--- config.mk ---
export PLATFORM = asap7
export DESIGN_NAME = out_port_uart_tx_flat
export DESIGN_NICKNAME = d
export VERILOG_FILES = /design/src/rtl/out_port_uart_tx_pkg.sv /design/src/rtl/out_port_uart_tx_if.sv /design/src/rtl/out_port_uart_tx_uart_byte_tx.sv /design/src/rtl/out_port_uart_tx.sv /design/src/flat_wrapper.sv
export SDC_FILE = /design/constraint.sdc
export NUM_CORES = 1
export LEC_CHECK = 0
export BUFFER_PORTS_ARGS = -buffer_cell BUFx2_ASAP7_75t_R
export CAP_MARGIN = 20
export CORE_AREA = 1 1 14.3 14.5
export CORNER = TC
export DETAILED_ROUTE_END_ITERATION = 6
export DIE_AREA = 0 0 15.3 15.5
export HOLD_SLACK_MARGIN = 2.0
export PLACE_DENSITY = 0.61
export SLEW_MARGIN = 10
export SYNTH_ARGS = -nofsm -noshare
export SYNTH_HDL_FRONTEND = slang
export SYNTH_SLANG_ARGS = --single-unit
--- constraint.sdc ---
# times in ps, capacitances in fF
create_clock -name clk_i -period 295 [get_ports clk_i]
set_clock_uncertainty 15 [all_clocks]
set_input_delay 0 -clock clk_i [delete_from_list [all_inputs] [get_ports clk_i]]
set_output_delay 0 -clock clk_i [all_outputs]
set_load 5 [all_outputs]
--- src/rtl/out_port_uart_tx_pkg.sv ---
`default_nettype none
// ============================================================================
// Module      : out_port_uart_tx_pkg
// Description : Shared constants for the CPU output-port UART streamer.
//               Holds the UART serializer state encodings and the 8N1
//               frame geometry used by the serializer and its parent.
// Revision    : 1.0 - initial release
// ============================================================================
package out_port_uart_tx_pkg;

  // Serializer states; encodings are fixed so they read the same in
  // waveforms as in the design notes.
  typedef enum logic [1:0] {
    UART_IDLE  = 2'd0,
    UART_START = 2'd1,
    UART_DATA  = 2'd2,
    UART_STOP  = 2'd3
  } uart_state_t;

  // 8N1 frame geometry
  localparam int UART_DATA_BITS  = 8;
  localparam int UART_START_BITS = 1;
  localparam int UART_STOP_BITS  = 1;
  localparam int UART_FRAME_BITS = UART_START_BITS + UART_DATA_BITS + UART_STOP_BITS;

endpackage
`default_nettype wire

--- src/rtl/out_port_uart_tx_if.sv ---
`default_nettype none
// ============================================================================
// Module      : out_port_uart_tx_if
// Description : Bundle between the CPU output port and the UART streamer.
//               master : CPU side (drives data_i / ld_ni, sees status)
//               slave  : streamer side (takes data_i / ld_ni, drives
//                        tx_o, busy_o, full_o, overflow_o)
// Revision    : 1.0 - initial release
// ============================================================================
interface out_port_uart_tx_if #(
  parameter int DATA_WIDTH = 16
);
  logic [DATA_WIDTH-1:0] data_i;      // word from the CPU output mux
  logic                  ld_ni;       // active-low output-load strobe
  logic                  tx_o;        // UART line, idle high
  logic                  busy_o;      // FIFO non-empty or word in flight
  logic                  full_o;      // FIFO holds FIFO_DEPTH words
  logic                  overflow_o;  // sticky dropped-push flag

  modport master (
    output data_i, ld_ni,
    input  tx_o, busy_o, full_o, overflow_o
  );

  modport slave (
    input  data_i, ld_ni,
    output tx_o, busy_o, full_o, overflow_o
  );
endinterface
`default_nettype wire

--- src/rtl/out_port_uart_tx_uart_byte_tx.sv ---
`default_nettype none
// ============================================================================
// Module      : uart_byte_tx
// Description : 8N1 byte serializer (start, 8 data bits LSB first, stop).
//   clk_i    in   system clock
//   reset_ni in   asynchronous active-low reset
//   start_i  in   accept byte_i (sampled in IDLE, or on the last STOP cycle)
//   byte_i   in   byte to send
//   tx_o     out  registered serial line, idle high
//   done_o   out  high on the final cycle of the stop bit
// Revision    : 1.0 - initial release
// ============================================================================
module uart_byte_tx
  import out_port_uart_tx_pkg::*;
#(
  parameter int CLKS_PER_BIT = 104
) (
  input  wire logic       clk_i,
  input  wire logic       reset_ni,
  input  wire logic       start_i,
  input  wire logic [7:0] byte_i,
  output logic            tx_o,
  output logic            done_o
);

  localparam int            CW         = (CLKS_PER_BIT > 1) ? $clog2(CLKS_PER_BIT) : 1;
  localparam logic [CW-1:0] C_CNT_LAST = CW'(CLKS_PER_BIT - 1);
  localparam logic [2:0]    C_BIT_LAST = 3'(UART_DATA_BITS - 1);

  uart_state_t   r_state;
  logic [CW-1:0] r_cnt;
  logic [2:0]    r_bit;
  logic [7:0]    r_byte;
  logic          r_tx;

  logic          w_bit_end;
  logic [2:0]    w_bit_nxt;

  assign w_bit_end = (r_cnt == C_CNT_LAST);
  assign w_bit_nxt = r_bit + 3'd1;

  always_ff @(posedge clk_i or negedge reset_ni) begin
    if (!reset_ni) begin
      r_state <= UART_IDLE;
      r_cnt   <= '0;
      r_bit   <= '0;
      r_byte  <= '0;
      r_tx    <= 1'b1;
    end else begin
      r_cnt <= r_cnt + 1'b1;
      case (r_state)
        UART_IDLE: begin
          r_cnt <= '0;
          r_tx  <= 1'b1;
          if (start_i) begin
            r_byte  <= byte_i;
            r_tx    <= 1'b0;
            r_state <= UART_START;
          end
        end
        UART_START: begin
          if (w_bit_end) begin
            r_cnt   <= '0;
            r_bit   <= '0;
            r_tx    <= r_byte[0];
            r_state <= UART_DATA;
          end
        end
        UART_DATA: begin
          if (w_bit_end) begin
            r_cnt <= '0;
            if (r_bit == C_BIT_LAST) begin
              r_tx    <= 1'b1;
              r_state <= UART_STOP;
            end else begin
              r_bit <= w_bit_nxt;
              r_tx  <= r_byte[w_bit_nxt];
            end
          end
        end
        UART_STOP: begin
          if (w_bit_end) begin
            r_cnt <= '0;
            // Chain the next byte straight into its start bit so the
            // bytes of one word leave with no idle gap between them.
            if (start_i) begin
              r_byte  <= byte_i;
              r_tx    <= 1'b0;
              r_state <= UART_START;
            end else begin
              r_tx    <= 1'b1;
              r_state <= UART_IDLE;
            end
          end
        end
        default: begin
          r_cnt   <= '0;
          r_tx    <= 1'b1;
          r_state <= UART_IDLE;
        end
      endcase
    end
  end

  assign tx_o   = r_tx;
  assign done_o = (r_state == UART_STOP) && w_bit_end;

endmodule
`default_nettype wire

--- src/rtl/out_port_uart_tx.sv ---
`default_nettype none
// ============================================================================
// Module      : out_port_uart_tx
// Description : Captures every CPU output-port load into a small FIFO and
//               streams each word over UART 8N1, most-significant byte first.
//   clk_i    in   system clock
//   reset_ni in   asynchronous active-low reset
//   bus      slave modport: data_i/ld_ni in; tx_o/busy_o/full_o/overflow_o out
// Revision    : 1.0 - initial release
// ============================================================================
module out_port_uart_tx
  import out_port_uart_tx_pkg::*;
#(
  parameter int DATA_WIDTH   = 16,
  parameter int CLKS_PER_BIT = 104,
  parameter int FIFO_DEPTH   = 4
) (
  input  wire logic            clk_i,
  input  wire logic            reset_ni,
  out_port_uart_tx_if.slave    bus
);

  localparam int NB = DATA_WIDTH / UART_DATA_BITS;
  localparam int AW = $clog2(FIFO_DEPTH);
  localparam int PW = AW + 1;
  localparam int IW = (NB > 1) ? $clog2(NB) : 1;
  localparam logic [IW-1:0] C_IDX_TOP = IW'(NB - 1);

  logic [DATA_WIDTH-1:0] r_mem [FIFO_DEPTH];
  logic [PW-1:0]         r_wr;
  logic [PW-1:0]         r_rd;
  logic                  r_ovf;
  logic                  r_active;   // a word is being serialized
  logic [IW-1:0]         r_idx;      // byte index currently on the line
  logic [NB-1:0][7:0]    r_sw;       // shift word popped from the FIFO

  logic                  w_empty;
  logic                  w_full;
  logic                  w_push_req;
  logic                  w_push;
  logic [NB-1:0][7:0]    w_head;
  logic                  w_done;
  logic                  w_start_first;
  logic                  w_start_next;
  logic                  w_start;
  logic [IW-1:0]         w_idx_dec;
  logic [7:0]            w_byte;
  logic                  w_tx;

  assign w_empty    = (r_wr == r_rd);
  assign w_full     = (r_wr[PW-1] != r_rd[PW-1]) && (r_wr[AW-1:0] == r_rd[AW-1:0]);
  assign w_push_req = !bus.ld_ni;
  // Full is judged on the pre-edge state, so a same-cycle pop never
  // rescues a push into a full FIFO.
  assign w_push     = w_push_req && !w_full;
  assign w_head     = r_mem[r_rd[AW-1:0]];

  // The first byte of a word comes straight from the FIFO head so the start
  // bit begins in the cycle right after the pop.
  assign w_start_first = !r_active && !w_empty;
  assign w_start_next  = r_active && w_done && (r_idx != '0);
  assign w_start       = w_start_first || w_start_next;
  assign w_idx_dec     = r_idx - 1'b1;
  assign w_byte        = w_start_first ? w_head[C_IDX_TOP] : r_sw[w_idx_dec];

  always_ff @(posedge clk_i) begin
    if (w_push) begin
      r_mem[r_wr[AW-1:0]] <= bus.data_i;
    end
  end

  always_ff @(posedge clk_i or negedge reset_ni) begin
    if (!reset_ni) begin
      r_wr     <= '0;
      r_rd     <= '0;
      r_ovf    <= 1'b0;
      r_active <= 1'b0;
      r_idx    <= '0;
      r_sw     <= '0;
    end else begin
      if (w_push) begin
        r_wr <= r_wr + 1'b1;
      end
      if (w_push_req && w_full) begin
        r_ovf <= 1'b1;
      end
      if (w_start_first) begin
        r_rd     <= r_rd + 1'b1;
        r_sw     <= w_head;
        r_idx    <= C_IDX_TOP;
        r_active <= 1'b1;
      end else if (w_start_next) begin
        r_idx <= w_idx_dec;
      end else if (r_active && w_done) begin
        r_active <= 1'b0;
      end
    end
  end

  uart_byte_tx #(
    .CLKS_PER_BIT (CLKS_PER_BIT)
  ) u_byte_tx (
    .clk_i    (clk_i),
    .reset_ni (reset_ni),
    .start_i  (w_start),
    .byte_i   (w_byte),
    .tx_o     (w_tx),
    .done_o   (w_done)
  );

  assign bus.tx_o       = w_tx;
  assign bus.busy_o     = !w_empty || r_active;
  assign bus.full_o     = w_full;
  assign bus.overflow_o = r_ovf;

endmodule
`default_nettype wire

--- src/flat_wrapper.sv ---
// flat-port wrapper written by rule: the top's interface ports become plain ports
module out_port_uart_tx_flat import out_port_uart_tx_pkg::*;
#(
  parameter int DATA_WIDTH   = 16,
  parameter int CLKS_PER_BIT = 104,
  parameter int FIFO_DEPTH   = 4
)
  (clk_i, reset_ni, bus_data_i, bus_ld_ni, bus_tx_o, bus_busy_o, bus_full_o, bus_overflow_o);
  out_port_uart_tx_if #(.DATA_WIDTH(DATA_WIDTH)) bus_i ();
  input  wire logic clk_i;
  input  wire logic reset_ni;
  input wire logic [$bits(bus_i.data_i)-1:0] bus_data_i;
  input wire logic [$bits(bus_i.ld_ni)-1:0] bus_ld_ni;
  output wire logic [$bits(bus_i.tx_o)-1:0] bus_tx_o;
  output wire logic [$bits(bus_i.busy_o)-1:0] bus_busy_o;
  output wire logic [$bits(bus_i.full_o)-1:0] bus_full_o;
  output wire logic [$bits(bus_i.overflow_o)-1:0] bus_overflow_o;
  assign bus_i.data_i = bus_data_i;
  assign bus_i.ld_ni = bus_ld_ni;
  assign bus_tx_o = bus_i.tx_o;
  assign bus_busy_o = bus_i.busy_o;
  assign bus_full_o = bus_i.full_o;
  assign bus_overflow_o = bus_i.overflow_o;
  out_port_uart_tx #(.DATA_WIDTH(DATA_WIDTH), .CLKS_PER_BIT(CLKS_PER_BIT), .FIFO_DEPTH(FIFO_DEPTH)) u_core (.clk_i(clk_i), .reset_ni(reset_ni), .bus(bus_i));
endmodule
==> results of run 1 <==
flip-flops by register name, summed over array words and instances (netlist names):
signal	cells
u_core.r_mem	64
u_core.r_sw	16
u_core.u_byte_tx.r_byte	8
u_core.u_byte_tx.r_cnt	7
u_core.r_rd	3
u_core.r_wr	3
u_core.u_byte_tx.r_bit	3
u_core.u_byte_tx.r_state	2
u_core.bus.overflow_o	1
u_core.r_active	1
u_core.r_idx	1
u_core.u_byte_tx.tx_o	1
repair_timing:
| action | 4_1_cts | 5_1_grt |
|---|---|---|
| gates cloned | 3 | 3 |
| resized for setup | 9 | 9 |
| endpoints found under the hold margin | 114 | 7 |
| setup buffers | 2 | 10 |
| pin swaps | 4 | 7 |
| hold buffers | 84 | 4 |
| setup endpoints to repair | 13 | 71 |
logic make-up (layout without fill, tap and decap cells):
logic type	count (synthesis)	in the layout	synth area share, %
simple gates	161	161	18.6
buf+inv	80	224	6.99
flops	110	110	46.6
xor+xnor	14	14	2.92
compound gates	185	186	24.8
other cells	1	46	0.0565
stage by stage:
stage	hold WS [ps]	TNS [ps]	util (%)	worst slack (ps)	power (mW)
floorplan	-41.7	-664	-	-16.2	1.28
global placement	14.9	0	48.3	5.51	1.33
detailed placement	15.5	0	48.3	1.10	1.34
CTS	2.11	-116	53.9	-7.55	1.63
global route	2.59	-446	55.0	-12.0	1.69
finish	6.15	-44.6	55.0	-5.39	1.64
report_power, final:
part | internal [mW] | switching, mW | total (mW)
sequential | 0.646 | 0.0982 | 0.745
combinational | 0.374 | 0.248 | 0.623
clock | 0.107 | 0.166 | 0.273
worst max-delay path, cell delays in order, from the launching register on:
cell         delay, ps
DFFASRHQNx1         70
XOR2x2              41
OR3x2               24
INVx4               11
OR4x2               53
BUFx6f              32
XOR2x2              36
cell usage after synthesis (all sizes together):
library cell / count
NAND2: 88
OA21: 79
DFFHQN: 64
AO21: 55
DFFASRHQN: 46
INV: 46
BUF: 34
OA211: 28
AND2: 19
NOR2: 19
OAI21: 11
OR2: 11
OR4: 9
XNOR2: 8
AND3: 7
AOI21: 7
OR3: 6
XOR2: 6
AND4: 2
AO221: 1
AO31: 1
AOI211: 1
OA31: 1
OAI22: 1
TIEHI: 1
area by class of cell:
| class | instances | area share [%] |
|---|---|---|
| tie cells | 46 | 2.09 |
| flip-flops and latches | 110 | 37.5 |
| clock inverters | 5 | 1.66 |
| well taps | 98 | 2.97 |
| clock buffers | 11 | 1.48 |
| inverters | 46 | 2.16 |
| repair buffers | 162 | 14.4 |
| multi-input cells | 361 | 37.8 |
worst max path at each step:
stage,start,end,slack (ps),cells past startpoint
CTS,u_core.r_rd[1]$_DFFE_PN0P_,u_core.r_wr[2]$_DFFE_PN0P_,-8,7
detailed placement,u_core.r_wr[0]$_DFFE_PN0P_,u_core.r_mem[3][9]$_DFFE_PP_,1,7
floorplan,u_core.r_wr[0]$_DFFE_PN0P_,u_core.r_mem[1][10]$_DFFE_PP_,-16,7
global placement,u_core.u_byte_tx.r_cnt[0]$_DFF_PN0_,u_core.u_byte_tx.r_byte[5]$_DFFE_PN0P_,6,5
global route,u_core.r_rd[1]$_DFFE_PN0P_,u_core.r_mem[3][4]$_DFFE_PP_,-12,8
finish,u_core.r_rd[0]$_DFFE_PN0P_,u_core.r_wr[2]$_DFFE_PN0P_,-5,6
metal layers:
layer / routed length [µm] / part of all wire [%]
M3: 771 / 53
M5: 24 / 1.6
M4: 67 / 4.6
M2: 603 / 41
M6: 0 / 0
M7: 0 / 0
==> flow_summary.html, run 1 <==
<table>
<tr><th>Metric</th><th>Value</th></tr>
<tr><th colspan="2">Floorplan</th></tr>
<tr><td>Overall die area</td><td>237 µm²</td></tr>
<tr><td>Width of the die</td><td>15.3 µm</td></tr>
<tr><td>CORE AREA</td><td>between 150 and 200 µm²</td></tr>
<tr><td>Starting Density</td><td>44.2%</td></tr>
<tr><td>Num ports</td><td>23</td></tr>
<tr><td>Standard-cell rows</td><td>49</td></tr>
<tr><td>Die span in y</td><td>approximately 16 µm</td></tr>
<tr><th colspan="2">Global routing</th></tr>
<tr><td>Maximum number of pins on one net before global-route repair</td><td>46</td></tr>
<tr><td>Global routing M2 resource utilization</td><td>17.0%</td></tr>
<tr><td>M4 track demand over resource</td><td>2.28%</td></tr>
<tr><td>M3 usage in global routing</td><td>16.0%</td></tr>
<tr><td>Total global routing track utilization</td><td>7.57%</td></tr>
<tr><td>Vias in the first global route</td><td>5002</td></tr>
<tr><td>Wire length of the first global-routing pass</td><td>2310 µm</td></tr>
<tr><td>Layer with the highest usage</td><td>M2</td></tr>
<tr><td>Total congestion overflow after global routing</td><td>0</td></tr>
<tr><th colspan="2">Layout</th></tr>
<tr><td>Area of all sequential standard cells</td><td>36.1 µm²</td></tr>
<tr><td>Number of fill cells</td><td>between 900 and 1k</td></tr>
<tr><td>Area of the multi-input gates</td><td>36.4 µm²</td></tr>
<tr><td>Post-route insts no fill</td><td>around 840</td></tr>
<tr><td>Post-layout instance area</td><td>96.3 µm²</td></tr>
<tr><td>Count of nets after finishing</td><td>around 760</td></tr>
<tr><td>Commonest cells after routing, fill and taps aside</td><td>BUFx2, NAND2x1, OA21x2</td></tr>
<tr><td>Share of final-layout standard cells stronger than drive strength 1</td><td>46.7%</td></tr>
<tr><td>Number of antenna diodes</td><td>0</td></tr>
<tr><td>Layout Area Growth over Synthesis</td><td>24.5%</td></tr>
<tr><td>Most common cell after layout, fill and taps aside</td><td>BUFx2</td></tr>
<tr><th colspan="2">Critical path</th></tr>
<tr><td>Data arrival time of the critical path</td><td>339 ps</td></tr>
<tr><td>WP data required</td><td>around 330 ps</td></tr>
<tr><td>Worst reg2reg endpoint</td><td>u_core.r_wr[2]$_DFFE_PN0P_</td></tr>
<tr><td>Kind of launch point of the worst setup path</td><td>flop</td></tr>
<tr><td>Worst setup slack for register-to-register paths</td><td>-5 ps</td></tr>
<tr><td>Type of the worst setup path</td><td>reg2reg</td></tr>
<tr><td>Worst-path maximum fanout</td><td>8</td></tr>
<tr><td>Reg-to-reg critical path startpoint</td><td>u_core.r_rd[0]$_DFFE_PN0P_</td></tr>
<tr><td>Crit path capture type</td><td>flop</td></tr>
<tr><td>Worst-case reg-to-reg path depth</td><td>6</td></tr>
<tr><th colspan="2">Timing</th></tr>
<tr><td>Worst-Margin Slew</td><td>211 ps</td></tr>
<tr><td>Least setup slack across all paths after layout</td><td>-5.39 ps</td></tr>
<tr><td>Hold Fails Final Rpt</td><td>0</td></tr>
<tr><td>Unrepaired setup endpoints after global routing</td><td>true</td></tr>
<tr><td>Fmax achieved</td><td>3330 MHz</td></tr>
<tr><td>Final cycle utilization of the critical path</td><td>102%</td></tr>
<tr><td>Number of max-slew violations in the final report</td><td>0</td></tr>
<tr><td>Worst-case headroom to the max-slew limit</td><td>about a third</td></tr>
<tr><td>Clock period minus worst slack</td><td>300 ps</td></tr>
<tr><td>Total setup violations reported at the end of the flow</td><td>32</td></tr>
<tr><th colspan="2">Synthesis</th></tr>
<tr><td>Syn Area/Cell</td><td>0.140 µm²</td></tr>
<tr><td>Synth Warn #</td><td>1</td></tr>
<tr><td>Area of the mapped netlist</td><td>77.4 µm²</td></tr>
<tr><td>Post-synthesis instance total</td><td>between 500 and 600</td></tr>
<tr><td>Library cell with the largest summed area after synthesis</td><td>DFFHQNx1</td></tr>
<tr><td>Synth top area cells</td><td>DFFHQNx1, DFFASRHQNx1, OA21x2, NAND2x1, AO21x1</td></tr>
<tr><td>Register area share after synthesis</td><td>46.6%</td></tr>
<tr><td>Number of unique standard cell types used by synthesis</td><td>34</td></tr>
<tr><td>Flip-flop and latch count after synthesis</td><td>110</td></tr>
<tr><td>Proportion of netlist area held by the largest area contributor</td><td>24.1%</td></tr>
<tr><th colspan="2">Route</th></tr>
<tr><td>Avg WL per Cell</td><td>1.75 µm</td></tr>
<tr><td>Iter 0 DRT Violations</td><td>68</td></tr>
<tr><td>Drc violations</td><td>0</td></tr>
<tr><td>TritonRoute pass-1 iters</td><td>4</td></tr>
<tr><td>Overall via count from detail_route</td><td>5261</td></tr>
<tr><td>ANT nets after route</td><td>0</td></tr>
<tr><td>Detailed-route vias per instance</td><td>6.27</td></tr>
<tr><td>DRT Wirelength</td><td>1470 µm</td></tr>
<tr><th colspan="2">Clock network</th></tr>
<tr><td>CTS tree</td><td>done</td></tr>
<tr><td>Clock insertion delay at the later pin of the skew report</td><td>70 ps</td></tr>
<tr><td>Total clock buffers created by CTS</td><td>9</td></tr>
<tr><td>Master cell of the clock root buffer</td><td>BUFx4</td></tr>
<tr><td>Sinks on the clock net</td><td>110</td></tr>
<tr><td>Level count of the clock H-tree</td><td>3</td></tr>
<tr><td>Max Root-Sink Buffers</td><td>2</td></tr>
<tr><td>CTS clk-pin slew, worst paths</td><td>~33 ps</td></tr>
<tr><th colspan="2">Place</th></tr>
<tr><td>Routability Congestion</td><td>0.546</td></tr>
<tr><td>Count of input and output buffers</td><td>22</td></tr>
<tr><td>Post-placement cell count</td><td>717</td></tr>
<tr><td>Area after detailed placement</td><td>84.6 µm²</td></tr>
<tr><td>HPWL after detailed placement</td><td>895 µm</td></tr>
<tr><th colspan="2">Min path</th></tr>
<tr><td>Hold depth</td><td>6</td></tr>
<tr><td>Startpoint of the tightest hold check path</td><td>bus_data_i[15]</td></tr>
<tr><td>Worst min path class</td><td>in2reg</td></tr>
<tr><td>End point of the worst hold path</td><td>u_core.r_mem[0][15]$_DFFE_PP_</td></tr>
<tr><th colspan="2">Power and ir drop</th></tr>
<tr><td>Power Dens Cells</td><td>17000 nW/µm²</td></tr>
<tr><td>Peak supply drop</td><td>5340 µV</td></tr>
<tr><td>Static Leak</td><td>between 80 and 90 nW</td></tr>
<tr><th colspan="2">Status</th></tr>
<tr><td>Failing checks</td><td>setup timing</td></tr>
<tr><td>Run status</td><td>finished with violations</td></tr>
<tr><th colspan="2">Job</th></tr>
<tr><td>Number of violations of the max-capacitance limit</td><td>0</td></tr>
</table>
(Power assumes the default switching activity.)
==> inputs of run 2 (changes only) <==
--- a/config.mk
+++ b/config.mk
@@ -5,14 +5,16 @@
 export SDC_FILE = /design/constraint.sdc
 export NUM_CORES = 1
 export LEC_CHECK = 0
+export ABC_CLOCK_PERIOD_IN_PS = 295
 export BUFFER_PORTS_ARGS = -buffer_cell BUFx2_ASAP7_75t_R
 export CAP_MARGIN = 20
 export CORE_AREA = 1 1 14.3 14.5
 export CORNER = TC
+export CTS_CLUSTER_SIZE = 16
 export DETAILED_ROUTE_END_ITERATION = 6
 export DIE_AREA = 0 0 15.3 15.5
 export HOLD_SLACK_MARGIN = 2.0
-export PLACE_DENSITY = 0.61
+export PLACE_DENSITY = 0.62
 export SLEW_MARGIN = 10
 export SYNTH_ARGS = -nofsm -noshare
 export SYNTH_HDL_FRONTEND = slang
==> run 2 against run 1 <==
  * The flow still finishes with violations (setup timing)
  * Via count is 0.68% higher
  * Combinational power hardly changed
  * Register-to-register slack gained 4 ps
  * Largest cell class unchanged
  * Maximum frequency grew 1.4%
  * First-iteration DRC count up 10%
==> flow_summary.html, run 2 (same netlist as run 1, synthesis figures left out) <==
<table>
<tr><th>Metric</th><th>Value</th></tr>
<tr><th colspan="2">Route</th></tr>
<tr><td>Detailed-route vias per instance</td><td>6.37</td></tr>
<tr><td>Avg WL per Cell</td><td>1.70 µm</td></tr>
<tr><td>ANT nets after route</td><td>0</td></tr>
<tr><td>TritonRoute pass-1 iters</td><td>4</td></tr>
<tr><td>Iter 0 DRT Violations</td><td>between 70 and 80</td></tr>
<tr><td>DRT Wirelength</td><td>roughly 1400 µm</td></tr>
<tr><td>Overall via count from detail_route</td><td>between 5k and 6k</td></tr>
<tr><td>Drc violations</td><td>0</td></tr>
<tr><th colspan="2">Floorplan</th></tr>
<tr><td>Width of the die</td><td>15.3 µm</td></tr>
<tr><td>Standard-cell rows</td><td>49</td></tr>
<tr><td>Overall die area</td><td>237 µm²</td></tr>
<tr><td>Num ports</td><td>23</td></tr>
<tr><td>CORE AREA</td><td>~180 µm²</td></tr>
<tr><td>Starting Density</td><td>between 40% and 50%</td></tr>
<tr><td>Die span in y</td><td>15.5 µm</td></tr>
<tr><th colspan="2">Timing</th></tr>
<tr><td>Final cycle utilization of the critical path</td><td>100%</td></tr>
<tr><td>Fmax achieved</td><td>roughly 3400 MHz</td></tr>
<tr><td>Worst-Margin Slew</td><td>196 ps</td></tr>
<tr><td>Clock period minus worst slack</td><td>approximately 300 ps</td></tr>
<tr><td>Hold Fails Final Rpt</td><td>0</td></tr>
<tr><td>Least setup slack across all paths after layout</td><td>-1.22 ps</td></tr>
<tr><td>Number of max-slew violations in the final report</td><td>0</td></tr>
<tr><td>Unrepaired setup endpoints after global routing</td><td>true</td></tr>
<tr><td>Worst-case headroom to the max-slew limit</td><td>about two fifths</td></tr>
<tr><td>Total setup violations reported at the end of the flow</td><td>11</td></tr>
<tr><th colspan="2">Global routing</th></tr>
<tr><td>Total global routing track utilization</td><td>7.37%</td></tr>
<tr><td>Wire length of the first global-routing pass</td><td>2280 µm</td></tr>
<tr><td>Vias in the first global route</td><td>around 5.0k</td></tr>
<tr><td>Maximum number of pins on one net before global-route repair</td><td>46</td></tr>
<tr><td>Total congestion overflow after global routing</td><td>0</td></tr>
<tr><th colspan="2">Critical path</th></tr>
<tr><td>Worst-path maximum fanout</td><td>8</td></tr>
<tr><td>Type of the worst setup path</td><td>reg2reg</td></tr>
<tr><td>Reg-to-reg critical path startpoint</td><td>u_core.r_rd[0]$_DFFE_PN0P_</td></tr>
<tr><td>WP data required</td><td>338 ps</td></tr>
<tr><td>Setup crit start</td><td>u_core.r_rd[0]$_DFFE_PN0P_</td></tr>
<tr><td>Kind of launch point of the worst setup path</td><td>flop</td></tr>
<tr><td>Data arrival time of the critical path</td><td>339 ps</td></tr>
<tr><td>Crit path capture type</td><td>flop</td></tr>
<tr><th colspan="2">Power and ir drop</th></tr>
<tr><td>Static Leak</td><td>between 80 and 90 nW</td></tr>
<tr><td>Peak supply drop</td><td>around 4600 µV</td></tr>
<tr><td>Power Dens Cells</td><td>between 15000 and 20000 nW/µm²</td></tr>
<tr><td>Reg power frac</td><td>46.4%</td></tr>
<tr><td>Switch share</td><td>between 30% and 40%</td></tr>
<tr><td>Internal Pwr Total</td><td>between 1 and 1.5 mW</td></tr>
<tr><td>Net switching component of the power</td><td>between 0.5 and 0.6 mW</td></tr>
<tr><td>Power share of the combinational group</td><td>38.7%</td></tr>
<tr><td>Clk pwr share</td><td>~15%</td></tr>
<tr><th colspan="2">Place</th></tr>
<tr><td>HPWL after detailed placement</td><td>880 µm</td></tr>
<tr><td>Count of input and output buffers</td><td>22</td></tr>
<tr><td>Routability Congestion</td><td>0.553</td></tr>
<tr><td>Area after detailed placement</td><td>84.5 µm²</td></tr>
<tr><td>Post-placement cell count</td><td>just over 700</td></tr>
<tr><th colspan="2">Layout</th></tr>
<tr><td>Most common cell after layout, fill and taps aside</td><td>BUFx2</td></tr>
<tr><td>Share of final-layout standard cells stronger than drive strength 1</td><td>a little under half</td></tr>
<tr><td>Number of antenna diodes</td><td>0</td></tr>
<tr><td>Commonest cells after routing, fill and taps aside</td><td>BUFx2, NAND2x1, OA21x2</td></tr>
<tr><td>Max FFs per register</td><td>64</td></tr>
<tr><td>Post-route insts no fill</td><td>roughly 830</td></tr>
<tr><td>Post-layout instance area</td><td>roughly 95 µm²</td></tr>
<tr><td>Final core utilization</td><td>54.2%</td></tr>
<tr><td>Layout Area Growth over Synthesis</td><td>22.6%</td></tr>
<tr><td>Count of nets after finishing</td><td>748</td></tr>
<tr><th colspan="2">Status</th></tr>
<tr><td>Failing checks</td><td>setup timing</td></tr>
<tr><td>Run status</td><td>finished with violations</td></tr>
<tr><th colspan="2">Min path</th></tr>
<tr><td>Startpoint of the tightest hold check path</td><td>bus_data_i[6]</td></tr>
<tr><td>Worst min path class</td><td>in2reg</td></tr>
<tr><th colspan="2">Clock network</th></tr>
<tr><td>Clock insertion delay at the later pin of the skew report</td><td>71 ps</td></tr>
<tr><td>Level count of the clock H-tree</td><td>3</td></tr>
<tr><td>Total clock buffers created by CTS</td><td>9</td></tr>
<tr><td>Max Root-Sink Buffers</td><td>2</td></tr>
<tr><td>CTS tree</td><td>done</td></tr>
<tr><td>CTS clk-pin slew, worst paths</td><td>35 ps</td></tr>
<tr><td>Sinks on the clock net</td><td>110</td></tr>
<tr><td>Master cell of the clock root buffer</td><td>BUFx4</td></tr>
<tr><th colspan="2">Job</th></tr>
<tr><td>Number of violations of the max-capacitance limit</td><td>0</td></tr>
</table>
==> run 2: cell types whose count changed in the layout (fill, tap and decap cells not counted), sizes merged <==
| cell | delta |
|---|---|
| BUF | -7 |
| CKINVDC | -2 |
| INV | +2 |
==> run 2: critical path, cell delays in order (launching register included) <==
cell         delay, ps
DFFASRHQNx1         72
XOR2x2              41
OR3x2               22
INVx4               10
OR4x2               55
BUFx6f              30
NAND2x1             13
OA21x2              23
==> run 2: metal layers <==
layer  GRT usage (%)  wire length (µm)  up-vias
M5              1.86                30        0
M4              2.26                76       28
M1                 -                 -     2140
M2              15.8               566     2940
M6                 0                 0        0
M7                 0                 0        -
M3              15.9               740      189
==> run 2: through the flow <==
stage	hold WS [ps]	setup slack [ps]	total power, mW	TNS, ps
final	5.15	-1.22	1.61	-5.42
after global routing	2.68	-7.22	1.66	-206
after CTS	2.19	-0.220	1.59	-0.220
after detailed placement	15.5	-2.87	1.34	-6.90
after global placement	15.3	-0.672	1.33	-0.672
after floorplan	-41.7	-16.2	1.28	-664
==> run 2: power by group through the flow <==
stage	logic [mW]	clock network [mW]	registers [mW]
after floorplan	0.522	0	0.755
after global placement	0.570	0	0.762
after detailed placement	0.576	0	0.762
after CTS	0.601	0.242	0.744
after global routing	0.653	0.253	0.755
final	0.622	0.239	0.746
==> run 2: area by class of cell <==
class	count	area, µm²
timing repair buffer	155	13.0
clock buffer	11	1.11
tie	46	2.01
sequential	110	36.1
inverter	46	2.07
tap	98	2.86
fill	898	80.2
multi-input combinational	361	36.5
clock inverter	5	1.22
==> run 2: final timing paths <==
kind,slack (ps),to,cells past startpoint
min in group asynchronous,12,u_core.u_byte_tx.tx_o$_DFFE_PN1P_,8
worst max register to register,-1,u_core.r_mem[1][9]$_DFFE_PP_,7
worst min-delay path,5,u_core.r_mem[0][6]$_DFFE_PP_,6
worst min register to register,42,u_core.r_sw[0]$_DFFE_PN0P_,1
worst max-delay path,-1,u_core.r_mem[1][9]$_DFFE_PP_,7
max in group asynchronous,159,u_core.u_byte_tx.r_cnt[1]$_DFF_PN0_,8
==> run 2: what timing repair did <==
item                                   4_1_cts  5_1_grt
pin swaps                                    5        5
setup buffers                                2        5
hold buffers                                81        4
setup endpoints to repair                   16       73
resized for setup                            7       12
endpoints found under the hold margin      114        5
gates cloned                                 2        3
==> inputs of run 3 (changes only) <==
--- a/config.mk
+++ b/config.mk
@@ -5,16 +5,17 @@
 export SDC_FILE = /design/constraint.sdc
 export NUM_CORES = 1
 export LEC_CHECK = 0
-export ABC_CLOCK_PERIOD_IN_PS = 295
+export ABC_CLOCK_PERIOD_IN_PS = 355
 export BUFFER_PORTS_ARGS = -buffer_cell BUFx2_ASAP7_75t_R
 export CAP_MARGIN = 20
-export CORE_AREA = 1 1 14.3 14.5
+export CORE_AREA = 1 1 16.2 16.4
 export CORNER = TC
+export CTS_CLUSTER_DIAMETER = 15
 export CTS_CLUSTER_SIZE = 16
 export DETAILED_ROUTE_END_ITERATION = 6
-export DIE_AREA = 0 0 15.3 15.5
+export DIE_AREA = 0 0 17.2 17.4
 export HOLD_SLACK_MARGIN = 2.0
-export PLACE_DENSITY = 0.62
+export PLACE_DENSITY = 0.48
 export SLEW_MARGIN = 10
 export SYNTH_ARGS = -nofsm -noshare
 export SYNTH_HDL_FRONTEND = slang
==> constraint.sdc (replaced) <==
# times in ps, capacitances in fF
create_clock -name clk_i -period 355 [get_ports clk_i]
set_clock_uncertainty 15 [all_clocks]
set_input_delay 0 -clock clk_i [delete_from_list [all_inputs] [get_ports clk_i]]
set_output_delay 0 -clock clk_i [all_outputs]
set_load 5 [all_outputs]
==> run 3 against run 2 <==
  * The run now ends clean
  * Core utilization decreased by 14 points
  * Via count shrank 3.5%
  * Die area up 26%
  * Register-to-register slack better by 19 ps
  * Critical path type unchanged
  * Non-clock buffer count shrank 13
  * Power down 16%
==> flow_summary.html, run 3 (same netlist as run 1, synthesis figures left out) <==
<table>
<tr><th>Metric</th><th>Value</th></tr>
<tr><th colspan="2">Timing</th></tr>
<tr><td>Fmax achieved</td><td>~3000 MHz</td></tr>
<tr><td>Worst Hold Margin</td><td>5.17 ps</td></tr>
<tr><td>Number of max-slew violations in the final report</td><td>0</td></tr>
<tr><td>Worst-Margin Slew</td><td>205 ps</td></tr>
<tr><td>Final cycle utilization of the critical path</td><td>a little over nine tenths</td></tr>
<tr><td>Setup_tns</td><td>0 ps</td></tr>
<tr><td>Hold Fails Final Rpt</td><td>0</td></tr>
<tr><td>Least setup slack across all paths after layout</td><td>18.2 ps</td></tr>
<tr><td>Total setup violations reported at the end of the flow</td><td>0</td></tr>
<tr><td>Worst-case headroom to the max-slew limit</td><td>36.1%</td></tr>
<tr><td>Clock period minus worst slack</td><td>between 300 and 400 ps</td></tr>
<tr><td>Unrepaired setup endpoints after global routing</td><td>false</td></tr>
<tr><th colspan="2">Place</th></tr>
<tr><td>Routability Congestion</td><td>roughly 0.53</td></tr>
<tr><td>HPWL after detailed placement</td><td>slightly below 900 µm</td></tr>
<tr><td>Post-placement cell count</td><td>710</td></tr>
<tr><td>Count of input and output buffers</td><td>22</td></tr>
<tr><td>Area after detailed placement</td><td>approximately 82 µm²</td></tr>
<tr><td>Worst slack at placement</td><td>24.7 ps</td></tr>
<tr><th colspan="2">Layout</th></tr>
<tr><td>Count of nets after finishing</td><td>roughly 730</td></tr>
<tr><td>Max FFs per register</td><td>64</td></tr>
<tr><td>Final core utilization</td><td>40.5%</td></tr>
<tr><td>Commonest cells after routing, fill and taps aside</td><td>BUFx2, NAND2x1, OA21x2</td></tr>
<tr><td>Post-route insts no fill</td><td>832</td></tr>
<tr><td>Layout Area Growth over Synthesis</td><td>20.0%</td></tr>
<tr><td>Share of final-layout standard cells stronger than drive strength 1</td><td>44.0%</td></tr>
<tr><td>Most common cell after layout, fill and taps aside</td><td>BUFx2</td></tr>
<tr><td>Post-layout instance area</td><td>slightly above 90 µm²</td></tr>
<tr><td>Number of antenna diodes</td><td>0</td></tr>
<tr><th colspan="2">Route</th></tr>
<tr><td>DRT Wirelength</td><td>approximately 1400 µm</td></tr>
<tr><td>Iter 0 DRT Violations</td><td>a little over 70</td></tr>
<tr><td>M3 Wirelength</td><td>704 µm</td></tr>
<tr><td>Detailed-routed wire length on M4</td><td>56 µm</td></tr>
<tr><td>Avg WL per Cell</td><td>1.65 µm</td></tr>
<tr><td>Detailed-route vias per instance</td><td>6.14</td></tr>
<tr><td>Overall via count from detail_route</td><td>roughly 5.1k</td></tr>
<tr><td>ANT nets after route</td><td>0</td></tr>
<tr><td>Drc violations</td><td>0</td></tr>
<tr><td>Wire length the detailed router placed on M2</td><td>586 µm</td></tr>
<tr><td>TritonRoute pass-1 iters</td><td>3</td></tr>
<tr><th colspan="2">Floorplan</th></tr>
<tr><td>Num ports</td><td>23</td></tr>
<tr><td>Starting Density</td><td>33.7%</td></tr>
<tr><td>Standard-cell rows</td><td>56</td></tr>
<tr><td>Overall die area</td><td>299 µm²</td></tr>
<tr><td>CORE AREA</td><td>229 µm²</td></tr>
<tr><td>Width of the die</td><td>17.2 µm</td></tr>
<tr><td>Die span in y</td><td>17.4 µm</td></tr>
<tr><th colspan="2">Critical path</th></tr>
<tr><td>Most Frequent Cell on Critical Path</td><td>OA21x2</td></tr>
<tr><td>Largest incremental delay on the critical path</td><td>just under 80 ps</td></tr>
<tr><td>Worst-case reg-to-reg path depth</td><td>5</td></tr>
<tr><td>Type of the worst setup path</td><td>reg2reg</td></tr>
<tr><td>Critical-path cell list</td><td>OR3x2 -&gt; OR4x1 -&gt; OA21x2 -&gt; OR2x6 -&gt; OA21x2</td></tr>
<tr><td>WP data required</td><td>406 ps</td></tr>
<tr><td>Worst setup slack for register-to-register paths</td><td>18 ps</td></tr>
<tr><td>Data arrival time of the critical path</td><td>388 ps</td></tr>
<tr><td>Master of the slowest instance on the critical path</td><td>DFFASRHQNx1</td></tr>
<tr><td>Kind of launch point of the worst setup path</td><td>flop</td></tr>
<tr><td>Worst-path maximum fanout</td><td>11</td></tr>
<tr><td>Crit path capture type</td><td>flop</td></tr>
<tr><th colspan="2">Power and ir drop</th></tr>
<tr><td>Internal Pwr Total</td><td>0.923 mW</td></tr>
<tr><td>Static Leak</td><td>77.9 nW</td></tr>
<tr><td>Power Dens Cells</td><td>14500 nW/µm²</td></tr>
<tr><td>Power share of the combinational group</td><td>a little under two fifths</td></tr>
<tr><td>Clk pwr share</td><td>16.2%</td></tr>
<tr><td>Total Power Consumption</td><td>1.34 mW</td></tr>
<tr><td>Reg power frac</td><td>45.9%</td></tr>
<tr><td>Net switching component of the power</td><td>approximately 0.42 mW</td></tr>
<tr><td>Peak supply drop</td><td>3400 µV</td></tr>
<tr><td>Switch share</td><td>31.2%</td></tr>
<tr><th colspan="2">Clock network</th></tr>
<tr><td>Buffer count from post-CTS setup fixing</td><td>0</td></tr>
<tr><td>CTS clk-pin slew, worst paths</td><td>36 ps</td></tr>
<tr><td>Sinks on the clock net</td><td>110</td></tr>
<tr><td>Clock insertion delay at the later pin of the skew report</td><td>72 ps</td></tr>
<tr><td>Master cell of the clock root buffer</td><td>BUFx4</td></tr>
<tr><td>Level count of the clock H-tree</td><td>3</td></tr>
<tr><td>Max Root-Sink Buffers</td><td>2</td></tr>
<tr><td>CTS tree</td><td>done</td></tr>
<tr><td>Number of cells upsized or downsized after cts</td><td>0</td></tr>
<tr><td>Total clock buffers created by CTS</td><td>9</td></tr>
<tr><td>CTS hold repair buffers</td><td>106</td></tr>
<tr><th colspan="2">Job</th></tr>
<tr><td>Number of violations of the max-capacitance limit</td><td>0</td></tr>
<tr><th colspan="2">Min path</th></tr>
<tr><td>Hold depth</td><td>6</td></tr>
<tr><td>Worst min path class</td><td>in2reg</td></tr>
<tr><th colspan="2">Status</th></tr>
<tr><td>Run status</td><td>completed</td></tr>
<tr><th colspan="2">Global routing</th></tr>
<tr><td>Total global routing track utilization</td><td>under 10%</td></tr>
<tr><td>Maximum number of pins on one net before global-route repair</td><td>54</td></tr>
<tr><td>Wire length of the first global-routing pass</td><td>about 2300 µm</td></tr>
<tr><td>Total congestion overflow after global routing</td><td>0</td></tr>
<tr><td>Vias in the first global route</td><td>between 4k and 5k</td></tr>
</table>
-- run 3: cell types whose count changed in the layout (fill, tap and decap cells not counted), sizes merged --
cell / before / now
CKINVDC: 3 / 4
OA31: 2 / 1
BUF: 166 / 152
-- run 3: critical path: cells and delay by family (launching register included) --
| kind | cells | cell delay, ps |
|---|---|---|
| flops | 1 | 78 |
| compound gates | 2 | 80 |
| simple gates | 3 | 155 |
-- run 3: path summary, 6_finish.rpt --
path / startpoint / end
worst max-delay path: u_core.u_byte_tx.r_cnt[0]$_DFF_PN0_ / u_core.u_byte_tx.r_byte[6]$_DFFE_PN0P_
worst min-delay path: bus_data_i[1] / u_core.r_mem[3][1]$_DFFE_PP_
worst max register to register: u_core.u_byte_tx.r_cnt[0]$_DFF_PN0_ / u_core.u_byte_tx.r_byte[6]$_DFFE_PN0P_
worst min register to register: u_core.r_sw[5]$_DFFE_PN0P_ / u_core.r_sw[5]$_DFFE_PN0P_
min in group asynchronous: reset_ni / u_core.u_byte_tx.tx_o$_DFFE_PN1P_
max in group asynchronous: reset_ni / u_core.u_byte_tx.r_cnt[2]$_DFF_PN0_
-- run 3: per-layer routing --
layer	global-route usage [%]	vias to the layer above	share of wire, %
M1	-	2109	-
M6	0	0	0
M5	1.15	0	1.8
M7	0	-	0
M2	13.0	2860	43
M4	1.78	27	4.1
M3	12.6	113	51
-- run 3: cell type report --
cell class / count / area (µm²)
flip-flops and latches: 110 / 36.1
inverters: 46 / 2.04
tie cells: 46 / 2.01
well taps: 112 / 3.27
multi-input cells: 360 / 35.8
repair buffers: 142 / 10.9
clock inverters: 6 / 1.56
clock buffers: 10 / 1.12
fillers: 1162 / 137
-- run 3: power by group through the flow --
| stage | Sequential (mW) | Clock (mW) | Combinational [mW] |
|---|---|---|---|
| after global routing | 0.623 | 0.233 | 0.537 |
| after floorplan | 0.625 | 0 | 0.423 |
| after global placement | 0.632 | 0 | 0.453 |
| after detailed placement | 0.632 | 0 | 0.455 |
| final | 0.616 | 0.217 | 0.509 |
| after CTS | 0.617 | 0.224 | 0.511 |
